**config.mk**
```make
export PLATFORM = ihp-sg13g2
export DESIGN_NAME = divisor_4b
export DESIGN_NICKNAME = d
export VERILOG_FILES = /design/src/rtl/divisor_4b_pkg.sv /design/src/rtl/divisor_4b_div_core.sv /design/src/rtl/divisor_4b.sv
export SDC_FILE = /design/constraint.sdc
export NUM_CORES = 1
export LEC_CHECK = 0
export ABC_AREA = 1
export BUFFER_PORTS_ARGS = -buffer_cell sg13g2_buf_4
export CAP_MARGIN = 30
export CORE_MARGIN = 25
export CORE_UTILIZATION = 42
export CTS_CLUSTER_DIAMETER = 60
export DETAILED_ROUTE_END_ITERATION = 10
export PLACE_DENSITY = 0.57
export SLEW_MARGIN = 20
export SYNTH_ARGS = -nofsm -noshare
export SYNTH_HDL_FRONTEND = slang
export SYNTH_SLANG_ARGS = --single-unit
```
**constraint.sdc**
```tcl
create_clock -name clk -period 1.4 [get_ports clk]
set_input_delay 0.21 -clock clk [delete_from_list [all_inputs] [get_ports clk]]
set_output_delay 0.21 -clock clk [all_outputs]
set_load 0.03 [all_outputs]
```
**src/rtl/divisor_4b_pkg.sv**
```systemverilog
// divisor_4b_pkg: shared width constant and FSM state encoding for the button divider.
// Rev 1.0
`default_nettype none

package divisor_4b_pkg;

  localparam int W = 4;

  localparam logic [2:0] LOAD_NUM  = 3'd0;
  localparam logic [2:0] LOAD_DEN  = 3'd1;
  localparam logic [2:0] CALC      = 3'd2;
  localparam logic [2:0] SHOW_QUOT = 3'd3;
  localparam logic [2:0] SHOW_REM  = 3'd4;

endpackage

`default_nettype wire

```
**src/rtl/divisor_4b_div_core.sv**
```systemverilog
// div_core: W-cycle unsigned restoring divider, one quotient bit per cycle, MSB first.
// Rev 1.0
`default_nettype none

module div_core #(
  parameter int W = 4
) (
  input  logic         clk,
  input  logic         rst,
  input  logic         start,
  input  logic [W-1:0] dividend,
  input  logic [W-1:0] divisor,
  output logic         done,
  output logic [W-1:0] quotient,
  output logic [W-1:0] remainder
);

  localparam int CW = $clog2(W + 1);

  logic          busy;
  logic [CW-1:0] cnt;
  logic [W-1:0]  rem;
  logic [W-1:0]  dq;
  logic [W-1:0]  dvs;

  logic [W:0]    trial;
  logic [W:0]    diff;
  logic          qbit;
  logic [W-1:0]  rem_next;
  logic [W-1:0]  dq_next;

  // dq starts as the dividend; quotient bits shift in as dividend bits shift out
  always_comb begin
    trial    = {rem, dq[W-1]};
    diff     = trial - {1'b0, dvs};
    qbit     = (trial >= {1'b0, dvs});
    rem_next = qbit ? diff[W-1:0] : trial[W-1:0];
    dq_next  = {dq[W-2:0], qbit};
  end

  // Results are the outcome of the step taking place this cycle; valid while done is high
  assign done      = busy && (cnt == CW'(1));
  assign quotient  = dq_next;
  assign remainder = rem_next;

  always_ff @(posedge clk) begin
    if (rst) begin
      busy <= 1'b0;
      cnt  <= '0;
      rem  <= '0;
      dq   <= '0;
      dvs  <= '0;
    end else if (start) begin
      busy <= 1'b1;
      cnt  <= CW'(W);
      rem  <= '0;
      dq   <= dividend;
      dvs  <= divisor;
    end else if (busy) begin
      rem  <= rem_next;
      dq   <= dq_next;
      cnt  <= cnt - CW'(1);
      if (cnt == CW'(1)) busy <= 1'b0;
    end
  end

endmodule

`default_nettype wire

```
**src/rtl/divisor_4b.sv**
```systemverilog
// divisor_4b: button-driven divider front end (edge detect, FSM, operand registers, display).
// Rev 1.0
`default_nettype none

module divisor_4b #(
  parameter int W = divisor_4b_pkg::W
) (
  input  logic         clk,
  input  logic         rst,
  input  logic         up,
  input  logic         down,
  input  logic         ok,
  output logic [W-1:0] leds
);

  import divisor_4b_pkg::*;

  logic         up_q, down_q, ok_q;
  logic         up_e, down_e, ok_e, inc, dec;
  logic [2:0]   state, state_n;
  logic [W-1:0] num, num_n, den, den_n, quot, quot_n, rem, rem_n, leds_n;
  logic         start, done;
  logic [W-1:0] core_q, core_r;

  function automatic logic [W-1:0] edit(input logic [W-1:0] v, input logic i, input logic d);
    if (i)      return v + W'(1);
    else if (d) return v - W'(1);
    else        return v;
  endfunction

  assign up_e   = up & ~up_q;
  assign down_e = down & ~down_q;
  assign ok_e   = ok & ~ok_q;
  // Simultaneous up and down presses cancel out
  assign inc    = up_e & ~down_e;
  assign dec    = down_e & ~up_e;

  always_comb begin
    state_n = state;
    num_n   = num;
    den_n   = den;
    quot_n  = quot;
    rem_n   = rem;
    start   = 1'b0;
    case (state)
      LOAD_NUM: begin
        num_n = edit(num, inc, dec);
        if (ok_e) begin
          state_n = LOAD_DEN;
          den_n   = '0;
        end
      end
      LOAD_DEN: begin
        den_n = edit(den, inc, dec);
        if (ok_e) begin
          state_n = CALC;
          start   = 1'b1;
        end
      end
      CALC: begin
        if (done) begin
          quot_n  = core_q;
          rem_n   = core_r;
          state_n = SHOW_QUOT;
        end
      end
      SHOW_QUOT: if (ok_e) state_n = SHOW_REM;
      SHOW_REM: begin
        if (ok_e) begin
          state_n = LOAD_NUM;
          num_n   = '0;
          den_n   = '0;
          quot_n  = '0;
          rem_n   = '0;
        end
      end
      default: state_n = LOAD_NUM;
    endcase
  end

  // leds follow the next-state selection so they change on the same edge as the shown register
  always_comb begin
    leds_n = '0;
    case (state_n)
      LOAD_NUM:       leds_n = num_n;
      LOAD_DEN, CALC: leds_n = den_n;
      SHOW_QUOT:      leds_n = quot_n;
      SHOW_REM:       leds_n = rem_n;
      default:        leds_n = '0;
    endcase
  end

  always_ff @(posedge clk) begin
    if (rst) begin
      up_q   <= 1'b0;
      down_q <= 1'b0;
      ok_q   <= 1'b0;
      state  <= LOAD_NUM;
      num    <= '0;
      den    <= '0;
      quot   <= '0;
      rem    <= '0;
      leds   <= '0;
    end else begin
      up_q   <= up;
      down_q <= down;
      ok_q   <= ok;
      state  <= state_n;
      num    <= num_n;
      den    <= den_n;
      quot   <= quot_n;
      rem    <= rem_n;
      leds   <= leds_n;
    end
  end

  div_core #(.W(W)) u_div_core (
    .clk       (clk),
    .rst       (rst),
    .start     (start),
    .dividend  (num),
    .divisor   (den_n),
    .done      (done),
    .quotient  (core_q),
    .remainder (core_r)
  );

endmodule

`default_nettype wire

```
==> impl_metrics.env, run 1 <==
export IMPL_status="finished clean"
export IMPL_syn_avg_cell_area_um2=13.70
export IMPL_layout_common_cells="70 x nand2_1, 47 x inv_1, 42 x dfrbpq_1, 42 x tiehi, 34 x nor2_1"
export IMPL_reg2reg_slack_ns=0.15
export IMPL_yosys_warnings=1
export IMPL_grt_pass1_vias=2026
export IMPL_powerDensity_nw_per_um2=520.7
export IMPL_worstHoldStart="up"
export IMPL_synthTopCellsByArea="dfrbpq_1 48%, nand2_1 12%, nor2_1 5.8%"
export IMPL_grt_overflow=0
export IMPL_fin_tns_setup_ns=0
export IMPL_antennaDiodeCount=0
export IMPL_dp_cells=365
export IMPL_hold_viol_final=0
export IMPL_fp_dieW_um=151.0
export IMPL_taps=0
export IMPL_drt_wl_total_um=7365
export IMPL_min_path_cells=3
export IMPL_core_um2=9859
export IMPL_synth_seq_area_share_pct=47.99
export IMPL_rows=26
export IMPL_fin_cells=380
export IMPL_final_common_cell="nand2_1"
export IMPL_use_metal2_pct=12.07
export IMPL_max_freq_mhz=801.4
export IMPL_slew_violations=0
export IMPL_static_leakage_power_nw=323.6
export IMPL_p_int_mw=2.041
export IMPL_seqPwrFrac_pct=67.9
export IMPL_finalSetupViolCount=0
export IMPL_worstPathRequired_ns=1.52
export IMPL_io_buffers=8
export IMPL_io_pins=9
export IMPL_endpoint_kind="register"
export IMPL_cp_data_arrival_time_ns=1.36
export IMPL_grt_busiest_layer="Metal2"
export IMPL_postCtsSetupBuffers=0
export IMPL_path_max_fanout=4
export IMPL_reg2reg_depth=11
export IMPL_min_path_type="in2reg"
export IMPL_drv_fanout=0
export IMPL_worst_pin_slew_ns=0.3761
export IMPL_cp_start_kind="register"
export IMPL_worstReg2RegStart="u_div_core.cnt[1]$_SDFFE_PP0P_"
export IMPL_gp_congestion=0.4445
export IMPL_ys_seq_elements=42
export IMPL_period_share_pct=89.13
export IMPL_dr_pass1_iters=4
export IMPL_r2r_end="leds[0]$_SDFF_PP0_"
export IMPL_start_util_pct=43.49
export IMPL_clkPwrFrac_pct=21.0
export IMPL_grt_setup_unrepaired="false"
export IMPL_first_iter_violations=145
export IMPL_netSwitchingFraction_pct=19.48
export IMPL_hold_buffers=0
export IMPL_whs_endpoint="up_q$_SDFF_PP0_"
export IMPL_grt_metal4_usage_pct=0
export IMPL_yosysTopAreaCell="dfrbpq_1"
export IMPL_fin_crit_ns=1.248
export IMPL_clock_skew_final_ns=0.004160
export IMPL_cts_tree="built"
export IMPL_cts_root_buffer="buf_4"
export IMPL_hpwl_um=5887
export IMPL_clock_sinks=42
export IMPL_ant_nets=0
export IMPL_p_comb_share_pct=11.1
export IMPL_num_vias=1994
export IMPL_critical_path_class="reg2reg"
export IMPL_power_switching_mw=0.4939
export IMPL_drc_errors=0
export IMPL_yosysTopAreaCellShare_pct=47.99
export IMPL_final_net_count=381
export IMPL_die_h_um=151.0
export IMPL_htree_levels=3
export IMPL_fp_dieArea_um2=22810
export IMPL_cap_viol_max_count=0
export IMPL_relSlewSlack_pct=85.00
export IMPL_synth_cells=313
export IMPL_layout_area_overhead_vs_synth_pct=13.58
export IMPL_cts_inserted_buffers=9
export IMPL_ir_worst_vdd_mv=4.734
export IMPL_drive_above_1_share_pct=11.32
export IMPL_grt_metal3_usage_pct=7.681
export IMPL_grt_pass1_wl_um=12000
export IMPL_cts_buffer_depth=2
export IMPL_vias_per_cell=5.247
export IMPL_wl_per_cell_um=19.38
export IMPL_grtUsageTotal_pct=4.812
export IMPL_cts_clk_slew_worst_paths_ns=0.05
export IMPL_synth_area_um2=4287
export IMPL_grt_max_degree=9
export IMPL_antenna_found_initial=0
export IMPL_ys_types=25
export IMPL_worstSkewPairLatency_ns=0.23
## what timing repair did
action,in CTS,in global routing
hold endpoints to repair,0,0
setup endpoints to repair,0,1
gates resized for setup,0,1
## worst max-delay path, stage by stage, from the launching register on
cell and delay (ns):
dfrbpq_1 0.20, inv_2 0.03, nand3_1 0.10, nand2b_2 0.17, nor2_2 0.13, nor2b_2 0.08, nand2_2 0.04, nor2b_2 0.14
nand2_1 0.09, a21oi_1 0.09, nor2_1 0.04, nand2_1 0.04
## routing by layer
| metal | routed length [um] | up-vias | share of wire [%] |
|---|---|---|---|
| Metal4 | 141 | 0 | 1.9 |
| Metal1 | - | 1116 | - |
| Metal3 | 3327 | 25 | 45 |
| Metal5 | 0 | - | 0 |
| Metal2 | 3895 | 853 | 53 |
## how the worst max path moves through the flow
stage,cells after the start,start,slack (ns),to
final,11,u_div_core.cnt[1]$_SDFFE_PP0P_,0.15,leds[0]$_SDFF_PP0_
after global routing,12,u_div_core.rem[0]$_SDFFE_PP0P_,0.008,leds[1]$_SDFF_PP0_
after CTS,7,state[2]$_SDFF_PP0_,0.14,u_div_core.dvs[1]$_SDFFE_PP0P_
after detailed placement,9,ok,0.06,u_div_core.dvs[1]$_SDFFE_PP0P_
after global placement,9,ok,0.09,u_div_core.dvs[1]$_SDFFE_PP0P_
after floorplan,11,u_div_core.cnt[1]$_SDFFE_PP0P_,0.33,leds[3]$_SDFF_PP0_
## area by class of cell
class	instances	area [um2]
fillers	609	4990
flip-flops and latches	42	2058
multi-input cells	220	1912
tie cells	42	304.8
inverters	45	255.8
repair buffers	16	176.0
clock buffers	9	130.6
clock inverters	6	32.66
## power by group through the flow
| stage | clock network, mW | registers (mW) | logic [mW] |
|---|---|---|---|
| 6_report | 0.531 | 1.72 | 0.282 |
| 5_1_grt | 0.614 | 1.72 | 0.322 |
| 4_1_cts | 0.559 | 1.72 | 0.280 |
| 3_5_place_dp | 0 | 1.74 | 0.279 |
| 3_3_place_gp | 0 | 1.74 | 0.280 |
| 2_1_floorplan | 0 | 1.74 | 0.199 |
## cell usage after synthesis
cell,n
a221oi_1,3
nand2_1,71
nor3_1,4
inv_4,1
and2_1,6
nand2_2,6
nor2_2,9
nor2b_2,3
a21oi_1,27
inv_2,3
o21ai_1,16
buf_1,2
buf_4,3
a21oi_2,1
tiehi,1
a22oi_1,5
dfrbpq_1,42
nor2b_1,3
nand3_1,22
inv_1,41
xnor2_1,4
and3_1,2
nand2b_2,1
nand2b_1,3
nor2_1,34
## flip-flops by register name, indices dropped and copies added (netlist names), 3 cells and up
signal / count
rem: 4
num: 4
den: 4
quot: 4
state: 3
u_div_core.dq: 4
u_div_core.rem: 4
leds: 4
u_div_core.cnt: 3
u_div_core.dvs: 4
## cells by family after synthesis
logic type             Yosys count  synth area share (%)
AND/OR/NAND/NOR                164                 31.44
AO/OA/AOI/OAI                   52                 11.72
buffers and inverters           50                 7.322
flip-flops                      42                 47.99
XOR/XNOR                         4                 1.354
other                            1                0.1693
## through the flow
stage	cell area (um2)	hold slack (ns)	util, %	power (mW)	setup slack, ns
finish	4870	0.1286	49.39	2.536	0.1522
global route	4870	0.09556	49.39	2.661	0.007664
CTS	4866	0.1126	49.36	2.562	0.1382
detailed placement	4703	0.2990	47.70	2.024	0.06310
global placement	4703	0.2924	47.70	2.024	0.09136
floorplan	4585	0.2824	-	1.943	0.3316
Note: power is estimated with default switching activity, not from simulation.
==> inputs of run 2 (changes only) <==
==> constraint.sdc (replaced) <==
create_clock -name clk -period 1.4 [get_ports clk]
set_input_delay 0 -clock clk [delete_from_list [all_inputs] [get_ports clk]]
set_output_delay 0 -clock clk [all_outputs]
set_load 0.03 [all_outputs]
==> run 2 against run 1 <==
  * Combinational power up 3%
  * Clock power down 2%
  * Clock skew about the same
  * Non-clock buffer count up 7
  * Largest cell class unchanged
  * Critical path type unchanged
  * First-iteration DRC count down 32%
  * Die area unchanged
==> impl_metrics.env, run 2 (same netlist as run 1, synthesis figures left out) <==
export IMPL_num_vias=1989
export IMPL_setup_worst_path_start="state[2]$_SDFF_PP0_"
export IMPL_hold_viol_final=0
export IMPL_ant_nets=0
export IMPL_hpwl_um=5647
export IMPL_grt_pass1_vias=2102
export IMPL_cts_tree="built"
export IMPL_final_common_cell="nand2_1"
export IMPL_whs_ns=0.3010
export IMPL_slew_violations=0
export IMPL_fp_dieArea_um2=22810
export IMPL_endpoint_kind="register"
export IMPL_powerDensity_nw_per_um2=510.8
export IMPL_final_net_count=388
export IMPL_io_buffers=8
export IMPL_status="finished clean"
export IMPL_wl_metal4_um=91
export IMPL_wl_metal3_um=3302
export IMPL_multiInputGateArea_um2=1921
export IMPL_antenna_found_initial=0
export IMPL_worstPathRequired_ns=1.51
export IMPL_min_path_type="in2reg"
export IMPL_cts_inserted_buffers=9
export IMPL_register_area_um2=2058
export IMPL_cts_clk_slew_worst_paths_ns=0.05
export IMPL_period_share_pct=89.55
export IMPL_worst_pin_slew_ns=0.2361
export IMPL_top_layer_used="Metal4"
export IMPL_taps=0
export IMPL_dr_pass1_iters=4
export IMPL_path_max_fanout=8
export IMPL_cts_root_buffer="buf_4"
export IMPL_gp_congestion=0.4471
export IMPL_antennaDiodeCount=0
export IMPL_wl_per_cell_um=18.23
export IMPL_die_h_um=151.0
export IMPL_critical_path_class="reg2reg"
export IMPL_worstSkewPairLatency_ns=0.23
export IMPL_grt_overflow=0
export IMPL_post_route_util_pct=50.35
export IMPL_layout_area_overhead_vs_synth_pct=15.79
export IMPL_grt_max_degree=9
export IMPL_io_pins=9
export IMPL_relSlewSlack_pct=90.58
export IMPL_metal2_length_um=3662
export IMPL_cp_start_kind="register"
export IMPL_ir_worst_vdd_mv=4.667
export IMPL_drc_errors=0
export IMPL_finalSetupViolCount=0
export IMPL_max_freq_mhz=797.6
export IMPL_layout_common_cells="70 x nand2_1, 47 x inv_1, 42 x dfrbpq_1, 42 x tiehi, 34 x nor2_1"
export IMPL_start_util_pct=43.49
export IMPL_cts_buffer_depth=2
export IMPL_core_um2=9859
export IMPL_fillers=613
export IMPL_clock_sinks=42
export IMPL_vias_per_cell=5.140
export IMPL_crit_chain="inv_1 -> nand3_1 -> nor2_2 -> a21oi_2 -> nand2_2 -> nor2b_2 -> nand3_1 -> nand2_1 -> nand2_1 -> nand2_1"
export IMPL_htree_levels=3
export IMPL_rows=26
export IMPL_drive_above_1_share_pct=11.37
export IMPL_grtUsageTotal_pct=4.673
export IMPL_fp_dieW_um=151.0
export IMPL_static_leakage_power_nw=318.5
export IMPL_worstHoldStart="up"
export IMPL_crit_path_top_delay_cell="dfrbpq_1"
export IMPL_drt_wl_total_um=7056
export IMPL_first_iter_violations=99
export IMPL_grt_pass1_wl_um=11740
export IMPL_critPathBufInv=1
export IMPL_drv_fanout=0
export IMPL_critical_path_top_delay_family="simple AND/OR/NAND/NOR gates"
export IMPL_worstReg2RegStart="state[2]$_SDFF_PP0_"
export IMPL_clock_skew_final_ns=0.003977
export IMPL_cp_data_arrival_time_ns=1.36
export IMPL_cp_slowest_stage_delay_ns=0.22
export IMPL_fin_crit_ns=1.254
export IMPL_crit_top_cell="nand2_1"
export IMPL_cap_viol_max_count=0
## run 2: cell types whose count changed in the layout (fill, tap and decap cells not counted), sizes merged
| cell | previous run | this run |
|---|---|---|
| buf | 25 | 28 |
| dlygate4sd3 | 0 | 4 |
## run 2: what timing repair did
item                                    4_1_cts  5_1_grt
gates resized for setup                       0        3
endpoints found under the setup margin        0        4
endpoints found under the hold margin         5        0
setup buffers                                 0        5
hold buffers                                  4        0
## run 2: power breakdown
part           switching (mW)  total [mW]  internal, mW
clock                   0.274       0.523         0.249
combinational           0.184       0.291         0.106
sequential             0.0279        1.72          1.69
## run 2: path summary, 6_finish.rpt
path / to / slack (ns) / cells after the start
hold / removal: up_q$_SDFF_PP0_ / 0.30 / 4
setup reg to reg: leds[3]$_SDFF_PP0_ / 0.15 / 10
hold reg to reg: rem[1]$_SDFF_PP0_ / 0.32 / 2
setup / recovery: leds[3]$_SDFF_PP0_ / 0.15 / 10
## run 2: per-layer routing
layer   global-route usage [%]  vias to the layer above
Metal1                       -                     1128
Metal2                   11.07                      846
Metal3                   7.871                       15
Metal4                  0.1234                        0
Metal5                       0                        -
## run 2: metrics by stage
step	setup TNS, ns	worst slack (ns)	power [mW]	std cells	area, um2
4_1_cts	0	0.1111	2.552	382	4915
5_1_grt	-0.006432	-0.006432	2.654	387	4964
6_report	0	0.1462	2.536	387	4964
3_5_place_dp	0	0.1283	2.021	363	4687
2_1_floorplan	0	0.3316	1.943	354	4585
3_3_place_gp	0	0.1214	2.019	363	4687
## run 2: cell type report
type | instances | share of cell area (%)
clock inverter | 6 | 0.6579
multi-input combinational | 220 | 38.71
timing repair buffer | 23 | 5.263
inverter | 45 | 5.153
sequential | 42 | 41.45
clock buffer | 9 | 2.632
tie | 42 | 6.140
## run 2: worst reg2reg max path: cells and delay by family (launching register included)
kind | cells | stage delay (ns)
and+or+nand+nor | 8 | 0.77
DFF | 1 | 0.22
AOI/OAI and AO/OA | 1 | 0.10
buffers and inverters | 1 | 0.07
